**src/rtl/ps2_keys_pkg.sv**
```systemverilog
// Shared constants for the PS/2 game-key tracker.
// Scancodes, key indices and the scancode-to-key lookup.
package ps2_keys_pkg;

    localparam int NUM_KEYS = 8;
    localparam int EV_W     = 9;
    localparam int REL_BIT  = 8;

    localparam logic [7:0] SC_W     = 8'h1D;
    localparam logic [7:0] SC_A     = 8'h1C;
    localparam logic [7:0] SC_S     = 8'h1B;
    localparam logic [7:0] SC_D     = 8'h23;
    localparam logic [7:0] SC_SPACE = 8'h29;
    localparam logic [7:0] SC_ENTER = 8'h5A;
    localparam logic [7:0] SC_ESC   = 8'h76;
    localparam logic [7:0] SC_P     = 8'h4D;

    localparam int KEY_W     = 0;
    localparam int KEY_A     = 1;
    localparam int KEY_S     = 2;
    localparam int KEY_D     = 3;
    localparam int KEY_SPACE = 4;
    localparam int KEY_ENTER = 5;
    localparam int KEY_ESC   = 6;
    localparam int KEY_P     = 7;

    typedef struct packed {
        logic       hit;
        logic [2:0] idx;
    } key_hit_t;

    function automatic key_hit_t key_lookup(input logic [7:0] sc);
        key_hit_t r;
        r.hit = 1'b1;
        r.idx = 3'd0;
        case (sc)
            SC_W:     r.idx = 3'(KEY_W);
            SC_A:     r.idx = 3'(KEY_A);
            SC_S:     r.idx = 3'(KEY_S);
            SC_D:     r.idx = 3'(KEY_D);
            SC_SPACE: r.idx = 3'(KEY_SPACE);
            SC_ENTER: r.idx = 3'(KEY_ENTER);
            SC_ESC:   r.idx = 3'(KEY_ESC);
            SC_P:     r.idx = 3'(KEY_P);
            default:  r.hit = 1'b0;
        endcase
        return r;
    endfunction

endpackage

```
**src/rtl/ps2_event_fifo.sv**
```systemverilog
// First-word-fall-through event FIFO with wrap-bit pointers.
// A push into a full FIFO is accepted only if a pop frees a slot that cycle.
module ps2_event_fifo #(
    parameter int DEPTH = 8,
    parameter int W     = 9
) (
    input  logic         clk,
    input  logic         rst,
    input  logic         push,
    input  logic [W-1:0] din,
    input  logic         pop,
    output logic [W-1:0] dout,
    output logic         empty,
    output logic         full
);

    localparam int AW = $clog2(DEPTH);

    logic [AW:0]  r_wptr;
    logic [AW:0]  r_rptr;
    logic [W-1:0] r_mem [DEPTH];
    logic         w_pop;
    logic         w_push;

    assign empty  = (r_wptr == r_rptr);
    assign full   = (r_wptr[AW] != r_rptr[AW]) &&
                    (r_wptr[AW-1:0] == r_rptr[AW-1:0]);
    assign w_pop  = pop & ~empty;
    assign w_push = push & (~full | w_pop);
    assign dout   = empty ? '0 : r_mem[r_rptr[AW-1:0]];

    always_ff @(posedge clk or posedge rst) begin
        if (rst) begin
            r_wptr <= '0;
            r_rptr <= '0;
        end else begin
            if (w_push) r_wptr <= r_wptr + 1'b1;
            if (w_pop)  r_rptr <= r_rptr + 1'b1;
        end
    end

    always_ff @(posedge clk) begin
        if (w_push) r_mem[r_wptr[AW-1:0]] <= din;
    end

endmodule

```
**src/rtl/ps2_key_tracker.sv**
```systemverilog
// Turns the strobeless PS/2 scan word into events by change detection,
// tracks held game keys and queues events for the game logic.
module ps2_key_tracker
    import ps2_keys_pkg::*;
#(
    parameter int FIFO_DEPTH = 8,
    parameter bit MAP_ONLY   = 1'b0
) (
    input  logic            clk,
    input  logic            rst,
    input  logic [EV_W-1:0] ps2_code,
    input  logic            ev_pop,
    input  logic            clr_ovf,
    output logic            ev_valid,
    output logic [EV_W-1:0] ev_data,
    output logic [7:0]      key_state,
    output logic            any_key,
    output logic            ovf
);

    logic [EV_W-1:0]     r_code;
    logic [EV_W-1:0]     r_prev;
    logic [NUM_KEYS-1:0] r_keys;
    logic                r_ovf;
    key_hit_t            w_key;
    logic                w_evt;
    logic                w_push;
    logic                w_pop;
    logic                w_drop;
    logic                w_full;
    logic                w_empty;

    assign w_evt  = (r_code != r_prev);
    assign w_key  = key_lookup(r_code[7:0]);
    assign w_push = w_evt & (w_key.hit | ~MAP_ONLY);
    assign w_pop  = ev_pop & ~w_empty;
    // a same-cycle pop frees the slot, so only a pop-less push is lost
    assign w_drop = w_push & w_full & ~w_pop;

    always_ff @(posedge clk or posedge rst) begin
        if (rst) begin
            r_code <= '0;
            r_prev <= '0;
        end else begin
            r_code <= ps2_code;
            r_prev <= r_code;
        end
    end

    always_ff @(posedge clk or posedge rst) begin
        if (rst) begin
            r_keys <= '0;
        end else if (w_evt && w_key.hit) begin
            r_keys[w_key.idx] <= ~r_code[REL_BIT];
        end
    end

    always_ff @(posedge clk or posedge rst) begin
        if (rst)          r_ovf <= 1'b0;
        else if (w_drop)  r_ovf <= 1'b1;
        else if (clr_ovf) r_ovf <= 1'b0;
    end

    ps2_event_fifo #(
        .DEPTH (FIFO_DEPTH),
        .W     (EV_W)
    ) u_fifo (
        .clk   (clk),
        .rst   (rst),
        .push  (w_push),
        .din   (r_code),
        .pop   (ev_pop),
        .dout  (ev_data),
        .empty (w_empty),
        .full  (w_full)
    );

    assign ev_valid  = ~w_empty;
    assign key_state = r_keys;
    assign any_key   = |r_keys;
    assign ovf       = r_ovf;

endmodule

```
**config.mk**
```make
export PLATFORM = ihp-sg13g2
export DESIGN_NAME = ps2_key_tracker
export DESIGN_NICKNAME = d
export VERILOG_FILES = /design/src/rtl/ps2_keys_pkg.sv /design/src/rtl/ps2_event_fifo.sv /design/src/rtl/ps2_key_tracker.sv
export SDC_FILE = /design/constraint.sdc
export NUM_CORES = 1
export LEC_CHECK = 0
export CAP_MARGIN = 20
export CELL_PAD_IN_SITES_DETAIL_PLACEMENT = 1
export CELL_PAD_IN_SITES_GLOBAL_PLACEMENT = 1
export CORE_ASPECT_RATIO = 0.9
export CORE_MARGIN = 22
export CORE_UTILIZATION = 55
export CTS_CLUSTER_DIAMETER = 100
export DETAILED_ROUTE_END_ITERATION = 10
export DONT_BUFFER_PORTS = 1
export PLACE_DENSITY_LB_ADDON = 0.1
export SLEW_MARGIN = 15
export SYNTH_ARGS = -nofsm -noshare
export SYNTH_HDL_FRONTEND = slang
export SYNTH_SLANG_ARGS = --single-unit
```
**constraint.sdc**
```tcl
create_clock -name clk -period 1.8 [get_ports clk]
set_clock_uncertainty 0.05 [all_clocks]
set_input_delay 0.18 -clock clk [delete_from_list [all_inputs] [get_ports clk]]
set_output_delay 0.18 -clock clk [all_outputs]
set_load 0.02 [all_outputs]
```
==> run summary, run 1 <==
Ant diodes: 0
Ports: 33
Count of cell types in the netlist: 24
Startpoint types: register
Fin. max-slew vios: 0
Slew headroom: 85.4%
VDD IR max: 0.00890 V
Tightest Pin Transition: 365 ps
Post-synthesis sequential area ratio: 58.6%
RR Startpoint: r_code[3]$_DFF_PP0_
Cell Pwr Density: 884 mW/mm²
Fin cells: 460
Reg2Reg Capture Point: u_fifo.r_mem[6][3]$_DFFE_PP_
Avg Inst Size Synth: 25.6 µm²
RSZ-0062 raised after global routing: no
Max H-tree Level: 4
Synth top area share: 58.6%
CTS tree: done
Crit path required time: 1570 ps
First-pass GRT wire length: 22700 µm
Metal3 routed WL: 6550 µm
Initial Util: 57.0%
Clk sinks: 107
RePlAce Congestion: 0.490
Primary FF master, synth: dfrbpq_1
Root buffer cell: buf_4
Fin util: 63.5%
Die area: 0.0294 mm²
Core Area: 0.0157 mm²
Pre-CTS setup slack: 174 ps
Via count: 2782
Std-Cell Rows: 31
Cells after synthesis: 350
Synth top cells by count: 107 x dfrbpq_1, 80 x mux2_1, 18 x mux4_1
CP endpoint kind: output port
Register-to-Register Path Depth: 8
Final-layout fill cell count: 857
Hold WC Path Type: input port to async pin
Share of layout cells above drive strength 1: 6.96%
Max-fanout violation count: 1
TNS Setup: 0 ps
Largest net degree at the start of global routing: 17
Tot GR Track Use: 7.09%
Minimum clock period: 1700 ps
Vias in the first global route: 3173
Hold Fails Final Rpt: 0
PnR Total Power: 8.81 mW
Clock slew at reported path FFs: 40 ps
Most common cell in the synthesized netlist: dfrbpq_1
Metal4 wire length: 52 µm
Clock latency on the worst-skew pair: 340 ps
Status: finished, violations left
Die X: 178 µm
Max-Cap Viols: 0
Cell taking the most area after synthesis: dfrbpq_1
Post-route ant nets: 0
Synthesized area: 0.00895 mm²
Vias per cell: 6.05
TAP cells: 0
Failing checks: fanout limit
Die height: 165 µm
Area grow syn2layout: 11.3%
Cts bufs inserted: 17
Remaining global-route overflow: 0
WL final: 14500 µm
Final #Nets: 470
Detailed placement HPWL: 10600 µm
Residual DRC: 0
Initial antenna violation count: 0
Final WS setup: 103 ps
Clock Path Buffers: 2
Final setup viols: 0
Crit path max fanout: 7
I/O Buffers: 0
Synth warn: 1
Drt wl/cell: 31.4 µm
R2R Setup Slk: 140 ps
Synth top area cells: dfrbpq_1 59%, mux2_1 16%, mux4_1 7.7%
Drt first pass iters: 4
WL Metal2: 7850 µm
FMAX: 589 MHz
Initial DRC count: 78
Fin crit share: 94.3%
Yosys reg bits: 107
Lkg Pwr: 386 nW
Placed cell count: 427
Critical path type: register to output port
Crit path DAT: 1470 ps
per-layer routing:
layer,share of wire [%],vias to the layer above,GRT usage [%]
Metal1,-,1484,-
Metal2,54,1285,17.7
Metal3,45,13,11.4
Metal4,0.36,0,0
Metal5,0,-,0
cells in the final DEF, fill, tap and decap left out, types with 8 or more instances in the layout:
cell type / instances
dlygate4sd3_1: 11
mux4_1: 18
nor2_1: 13
dfrbpq_1: 107
nand4_1: 17
xor2_1: 10
a21oi_1: 9
xnor2_1: 11
tiehi: 72
nor2b_1: 14
buf_1: 28
buf_8: 18
buf_2: 8
mux2_1: 80
inv_1: 12
cell type report:
cell class	instances	area (µm²)	area share (%)
inverters	7	38.1	0.383
repair buffers	50	517	5.19
flip-flops and latches	107	5240	52.6
clock buffers	17	392	3.93
multi-input cells	202	3220	32.3
clock inverters	5	27.2	0.273
tie cells	72	523	5.25
worst max path at each step:
stage	startpoint	to	slack, ps	depth (start not counted)
global route	u_fifo.r_rptr[0]$_DFFE_PP0P_	ev_data[2]	4	5
detailed placement	r_code[3]$_DFF_PP0_	u_fifo.r_mem[6][3]$_DFFE_PP_	170	8
CTS	u_fifo.r_rptr[0]$_DFFE_PP0P_	ev_data[4]	4	6
floorplan	r_code[0]$_DFF_PP0_	u_fifo.r_mem[0][1]$_DFFE_PP_	550	8
finish	u_fifo.r_rptr[0]$_DFFE_PP0P_	ev_data[2]	100	5
global placement	r_code[2]$_DFF_PP0_	u_fifo.r_mem[6][6]$_DFFE_PP_	200	8
kinds of logic after synthesis:
family	count (synthesis)	share of synthesized area, %
other	1	0.0811
XOR/XNOR	21	3.41
flip-flops	107	58.6
AND/OR/NAND/NOR	73	7.58
multiplexers	98	23.9
buffers and inverters	40	5.44
AO/OA/AOI/OAI	10	1.01
critical path, cell delays in order (launching register included):
cell      delay, ps
dfrbpq_1        210
buf_2           170
buf_2           240
mux4_1          280
a21oi_1         110
nor2_1          120
state kept, by name, indices dropped and copies added, names as in the netlist:
register	flops
key_state	8
ovf	1
r_code	9
r_prev	9
u_fifo.r_mem	72
u_fifo.r_rptr	4
u_fifo.r_wptr	4
per-stage QoR:
step	hold slack (ps)	area, µm²
2_1_floorplan	160	9460
3_3_place_gp	162	9330
3_5_place_dp	162	9330
4_1_cts	93.1	9940
5_1_grt	105	9960
6_report	96.9	9960
repair_timing:
| item | CTS | global route |
|---|---|---|
| hold buffers | 11 | 0 |
| endpoints found under the hold margin | 14 | 0 |
| gates resized for setup | 4 | 5 |
| setup endpoints to repair | 8 | 8 |
| pin swaps | 0 | 0 |
| setup buffers | 0 | 0 |
report_power, final:
group,total (mW),switching (mW),internal (mW)
Sequential,4.90,0.383,4.52
Clock,1.24,0.562,0.680
Combinational,2.66,1.14,1.52
(Power assumes the default switching activity.)
==> run 2: changes to the inputs <==
--- a/config.mk
+++ b/config.mk
@@ -14,6 +14,7 @@
 export CTS_CLUSTER_DIAMETER = 100
 export DETAILED_ROUTE_END_ITERATION = 10
 export DONT_BUFFER_PORTS = 1
+export GPL_TIMING_DRIVEN = 0
 export PLACE_DENSITY_LB_ADDON = 0.1
 export SLEW_MARGIN = 15
 export SYNTH_ARGS = -nofsm -noshare
==> run 2 against run 1 <==
The flow still finishes with violations (fanout limit). Maximum frequency shrank 3.8%. First-iteration DRC count grew 54%. Hold slack gained 43 ps. Setup slack lost 67 ps. Total power grew 5.1%. Sequential power is essentially flat. Clock-buffer cell count is the same.
==> run summary, run 2 (same netlist as run 1, synthesis figures left out) <==
Internal power: 6.95 mW
Max-fanout violation count: 1
Residual DRC: 0
Net switching power: 2.31 mW
Largest net degree at the start of global routing: 17
Ports: 33
Remaining global-route overflow: 0
Max H-tree Level: 4
CP Launch Point: u_fifo.r_rptr[0]$_DFFE_PP0P_
HP Start: ev_pop
Clock Path Buffers: 2
Die X: 178 µm
Via count: 3072
Max-Cap Viols: 0
Startpoint types: register
Final WS setup: 36.3 ps
Vias in the first global route: 3413
Post-route ant nets: 0
CP endpoint kind: output port
Vias per cell: 6.28
WL Metal2: 9540 µm
Fin cells: 489
Most common cell after layout, fill and taps aside: dfrbpq_1
Crit-path slowest cell: mux4_1
Fin crit share: 98.0%
Status: finished, violations left
VDD IR max: 0.00788 V
Area grow syn2layout: 16.9%
Register-to-Register Path Depth: 10
Share of layout cells above drive strength 1: 13.3%
Worst path bufs/invs: 3
Drt wl/cell: 35.6 µm
Worst path cell trace: buf_4, buf_1, buf_2, mux4_1, a21oi_1, nor2_2
Hold Fails Final Rpt: 0
Core Area: 0.0157 mm²
Lkg Pwr: 361 nW
RR Startpoint: u_fifo.r_rptr[0]$_DFFE_PP0P_
Most frequent cells in the layout: 107 x dfrbpq_1, 80 x mux2_1, 72 x tiehi, 31 x buf_1, 27 x buf_8
Critical path type: register to output port
Power share of the combinational group: 33.7%
Drt first pass iters: 4
Minimum clock period: 1760 ps
Crit path required time: 1570 ps
Metal3 routed WL: 7610 µm
Clk sinks: 107
Flop pwr share: 52.7%
Hold path cells: 5
TAP cells: 0
WL final: 17400 µm
Tightest Pin Transition: 274 ps
Detailed placement HPWL: 12900 µm
Final setup viols: 0
Max reg flops: 72
Placed cell count: 453
Slew headroom: 89.1%
Final #Nets: 499
RePlAce Congestion: 0.488
Initial DRC count: 120
Ant diodes: 0
Levels on crit path: 6
Failing checks: fanout limit
Clock latency on the worst-skew pair: 340 ps
CTS tree: done
Die height: 165 µm
Initial antenna violation count: 0
CP delay by family, top: buffers and inverters
Switching Fraction: 25.0%
Initial Util: 57.0%
FMAX: 567 MHz
Hold WC Path Type: input port to register
Pre-CTS setup slack: -285 ps
Std-Cell Rows: 31
Crit path DAT: 1530 ps
CP peak stage delay: 290 ps
PnR Total Power: 9.26 mW
Fin. max-slew vios: 0
I/O Buffers: 0
Metal4 wire length: 255 µm
Root buffer cell: buf_4
Cts bufs inserted: 17
Cell Pwr Density: 885 mW/mm²
Tot GR Track Use: 8.32%
Die area: 0.0294 mm²
First-pass GRT wire length: 26100 µm
Clock power share: 13.6%
R2R Setup Slk: 120 ps
Clock slew at reported path FFs: 40 ps
WHS: 140 ps
Crit path max fanout: 8
[run 2: cell count changes in the layout (fill, tap and decap cells not counted)]
cell,previous run,this run
nand2_1,5,4
buf_1,28,31
nand2_2,0,1
inv_2,0,1
nor2_1,13,9
nor3_1,4,3
inv_1,12,11
nor3_2,0,1
buf_8,18,27
buf_2,8,10
nor2_2,3,7
buf_4,2,17
[run 2: worst register-to-register path, stage by stage, from the launching register on]
cell      delay, ps
dfrbpq_1        190
buf_4           130
xor2_1          140
nor3_2           70
nand2_2          60
buf_4           100
buf_1           180
nand4_1         240
buf_8           140
buf_4           110
mux2_1          150
[run 2: worst paths after layout]
check,to
setup reg to reg,u_fifo.r_mem[3][3]$_DFFE_PP_
hold / removal,ovf$_DFFE_PP0P_
setup / recovery,ev_data[1]
min in group asynchronous,u_fifo.r_wptr[3]$_DFFE_PP0P_
max in group asynchronous,r_code[6]$_DFF_PP0_
hold reg to reg,r_prev[8]$_DFF_PP0_
[run 2: repair_timing]
item,in CTS,in global routing
hold buffers,11,0
pin swaps,1,2
setup endpoints to repair,80,72
setup buffers,1,2
resized for setup,22,18
hold endpoints to repair,14,0
[run 2: per-layer routing]
| metal | global-route usage, % | share of wire (%) | up-vias |
|---|---|---|---|
| Metal5 | 0 | 0 | - |
| Metal4 | 0 | 1.5 | 0 |
| Metal3 | 13.1 | 44 | 56 |
| Metal2 | 21.1 | 55 | 1467 |
| Metal1 | - | - | 1549 |
[run 2: area by class of cell]
| class | instances | area (µm²) |
|---|---|---|
| timing repair buffer | 46 | 533 |
| buffer | 33 | 454 |
| fill | 838 | 5230 |
| clock buffer | 17 | 392 |
| clock inverter | 5 | 27.2 |
| inverter | 7 | 39.9 |
| sequential | 107 | 5240 |
| multi-input combinational | 202 | 3250 |
| tie | 72 | 523 |
[run 2: stage by stage]
step | cell area (µm²) | utilization, % | setup TNS, ps
2_1_floorplan | 9460 | - | 0
3_3_place_gp | 9460 | 60.3 | 0
4_1_cts | 10400 | 66.0 | -17.6
6_report | 10500 | 66.6 | 0
5_1_grt | 10500 | 66.6 | -56.7
3_5_place_dp | 9690 | 61.8 | -12040
[run 2: power groups by stage]
stage | Combinational [mW] | Sequential (mW) | Clock (mW)
floorplan | 2.36 | 4.77 | 0
global placement | 2.77 | 4.87 | 0
detailed placement | 2.94 | 4.92 | 0
finish | 3.12 | 4.88 | 1.26
global route | 3.33 | 4.95 | 1.35
CTS | 3.04 | 4.89 | 1.28
==> run 3: changes to the inputs <==
==> constraint.sdc (replaced) <==
create_clock -name clk -period 1.8 [get_ports clk]
set_clock_uncertainty 0.05 [all_clocks]
set_input_delay 0.36 -clock clk [delete_from_list [all_inputs] [get_ports clk]]
set_output_delay 0.36 -clock clk [all_outputs]
set_load 0.02 [all_outputs]
==> run 3 against run 2 <==
The flow still finishes with violations (fanout limit). Sequential share of layout area shrank 0.58 points. Critical endpoint is now ev_data[4]. Setup slack gained 54 ps. Die area is the same. Sequential power is essentially flat. Maximum frequency grew 3.1%. Global-route usage shrank 0.075 points. Cell area grew 1.2%. Critical path depth grew 1. Clock-buffer cell count is the same. Via count shrank 1.5%. Register-to-register slack is essentially flat. Total power grew 1.9%. Largest cell class unchanged.
==> run summary, run 3 (same netlist as run 1, synthesis figures left out) <==
Detailed placement HPWL: 12900 µm
Ports: 33
Clock latency on the worst-skew pair: 340 ps
Drt wl/cell: 35.0 µm
Initial Util: 57.0%
RR Startpoint: u_fifo.r_wptr[1]$_DFFE_PP0P_
Residual DRC: 0
I/O Buffers: 0
WHS: 65.3 ps
HP Start: clr_ovf
Register-to-Register Path Depth: 10
RePlAce Congestion: 0.488
Cts bufs inserted: 17
Status: finished, violations left
Root buffer cell: buf_4
Crit path DAT: 1300 ps
VDD IR max: 0.00791 V
Most common cell after layout, fill and taps aside: dfrbpq_1
Lkg Pwr: 357 nW
Die X: 178 µm
Initial DRC count: 105
Failing checks: fanout limit
Final setup viols: 0
Initial antenna violation count: 0
Final WS setup: 90.1 ps
TAP cells: 0
RSZ-0062 raised after global routing: no
FMAX: 585 MHz
WL final: 17100 µm
Fin crit share: 95.0%
Minimum clock period: 1710 ps
Area grow syn2layout: 18.3%
Die height: 165 µm
Slew headroom: 89.3%
Remaining global-route overflow: 0
Drt first pass iters: 4
WHS Endpoint: ovf$_DFFE_PP0P_
First-pass GRT wire length: 25900 µm
R2R Setup Slk: 110 ps
Placed cell count: 453
TNS Setup: 0 ps
Design area: 0.0106 mm²
Hold path cells: 1
Hold WC Path Type: input port to register
Core Area: 0.0157 mm²
Most frequent cells in the layout: 106 x dfrbpq_1, 80 x mux2_1, 72 x tiehi, 31 x buf_8, 29 x buf_1
Clock slew at reported path FFs: 40 ps
Largest net degree at the start of global routing: 17
Via count: 3027
Cell Pwr Density: 891 mW/mm²
Hold Fails Final Rpt: 0
Post-route ant nets: 0
Startpoint types: register
Max reg flops: 72
Die area: 0.0294 mm²
CTS tree: done
Placed inst area: 0.00969 mm²
Tot GR Track Use: 8.25%
Max-fanout violation count: 1
Max-Cap Viols: 0
Share of layout cells above drive strength 1: 15.7%
Vias in the first global route: 3408
Fin. max-slew vios: 0
Crit path required time: 1390 ps
Std-Cell Rows: 31
CP endpoint kind: output port
Clock Path Buffers: 2
Footprint of the multi-input gates: 0.00328 mm²
Tightest Pin Transition: 269 ps
Max H-tree Level: 4
Final-layout fill cell count: 830
Vias per cell: 6.19
Ant diodes: 0
Pre-CTS setup slack: -285 ps
Final #Nets: 499
Crit path max fanout: 8
Reg2Reg Capture Point: u_fifo.r_mem[3][3]$_DFFE_PP_
Fin cells: 489
Clk sinks: 107
Critical path type: register to output port
Register area: 0.00524 mm²
run 3: cell count changes in the layout (fill, tap and decap cells not counted), sizes merged:
cell         delta
dlygate4sd3     -2
buf             +2
run 3: power by group:
part           switching [mW]  internal, mW
logic                    1.39          1.90
registers               0.359          4.52
clock network           0.577         0.680
total                    2.33          7.10
run 3: worst max-delay path, stage by stage, from the launching register on:
cell	delay [ps]
dfrbpq_2	190
buf_8	80
buf_8	80
buf_16	80
mux4_1	220
nor2b_2	140
a21oi_2	40
nor2_2	110
run 3: timing repair:
item | CTS | global route
pin swaps | 4 | 6
hold buffers | 9 | 0
setup buffers | 1 | 4
endpoints found under the hold margin | 9 | 0
gates resized for setup | 41 | 24
setup endpoints to repair | 81 | 73
run 3: how the worst max path moves through the flow:
stage / depth (start not counted) / startpoint / to
after floorplan: 5 / u_fifo.r_rptr[0]$_DFFE_PP0P_ / ev_data[0]
after global placement: 6 / u_fifo.r_rptr[0]$_DFFE_PP0P_ / ev_data[4]
after detailed placement: 11 / r_code[8]$_DFF_PP0_ / u_fifo.r_mem[5][3]$_DFFE_PP_
after CTS: 11 / r_code[8]$_DFF_PP0_ / u_fifo.r_mem[3][3]$_DFFE_PP_
after global routing: 7 / u_fifo.r_rptr[0]$_DFFE_PP0P_ / ev_data[0]
final: 7 / u_fifo.r_rptr[0]$_DFFE_PP0P_ / ev_data[4]
run 3: cell type report:
type | count | share of cell area, %
plain buffers | 33 | 4.51
clock buffers | 17 | 3.70
clock inverters | 5 | 0.257
inverters | 7 | 0.411
multi-input cells | 202 | 31.0
flip-flops and latches | 107 | 49.5
tie cells | 72 | 4.94
repair buffers | 46 | 5.66
run 3: routing by layer:
layer / share of wire, % / global-route usage [%] / routed length, µm / vias up
Metal1: - / - / - / 1563
Metal2: 55 / 20.8 / 9430 / 1437
Metal3: 44 / 13.1 / 7570 / 27
Metal4: 0.60 / 0 / 102 / 0
Metal5: 0 / 0 / 0 / -
run 3: stage by stage:
step	utilization, %	power (mW)
floorplan	-	7.12
global placement	60.3	7.64
detailed placement	61.8	7.85
CTS	66.5	9.34
global route	67.5	9.83
finish	67.5	9.43
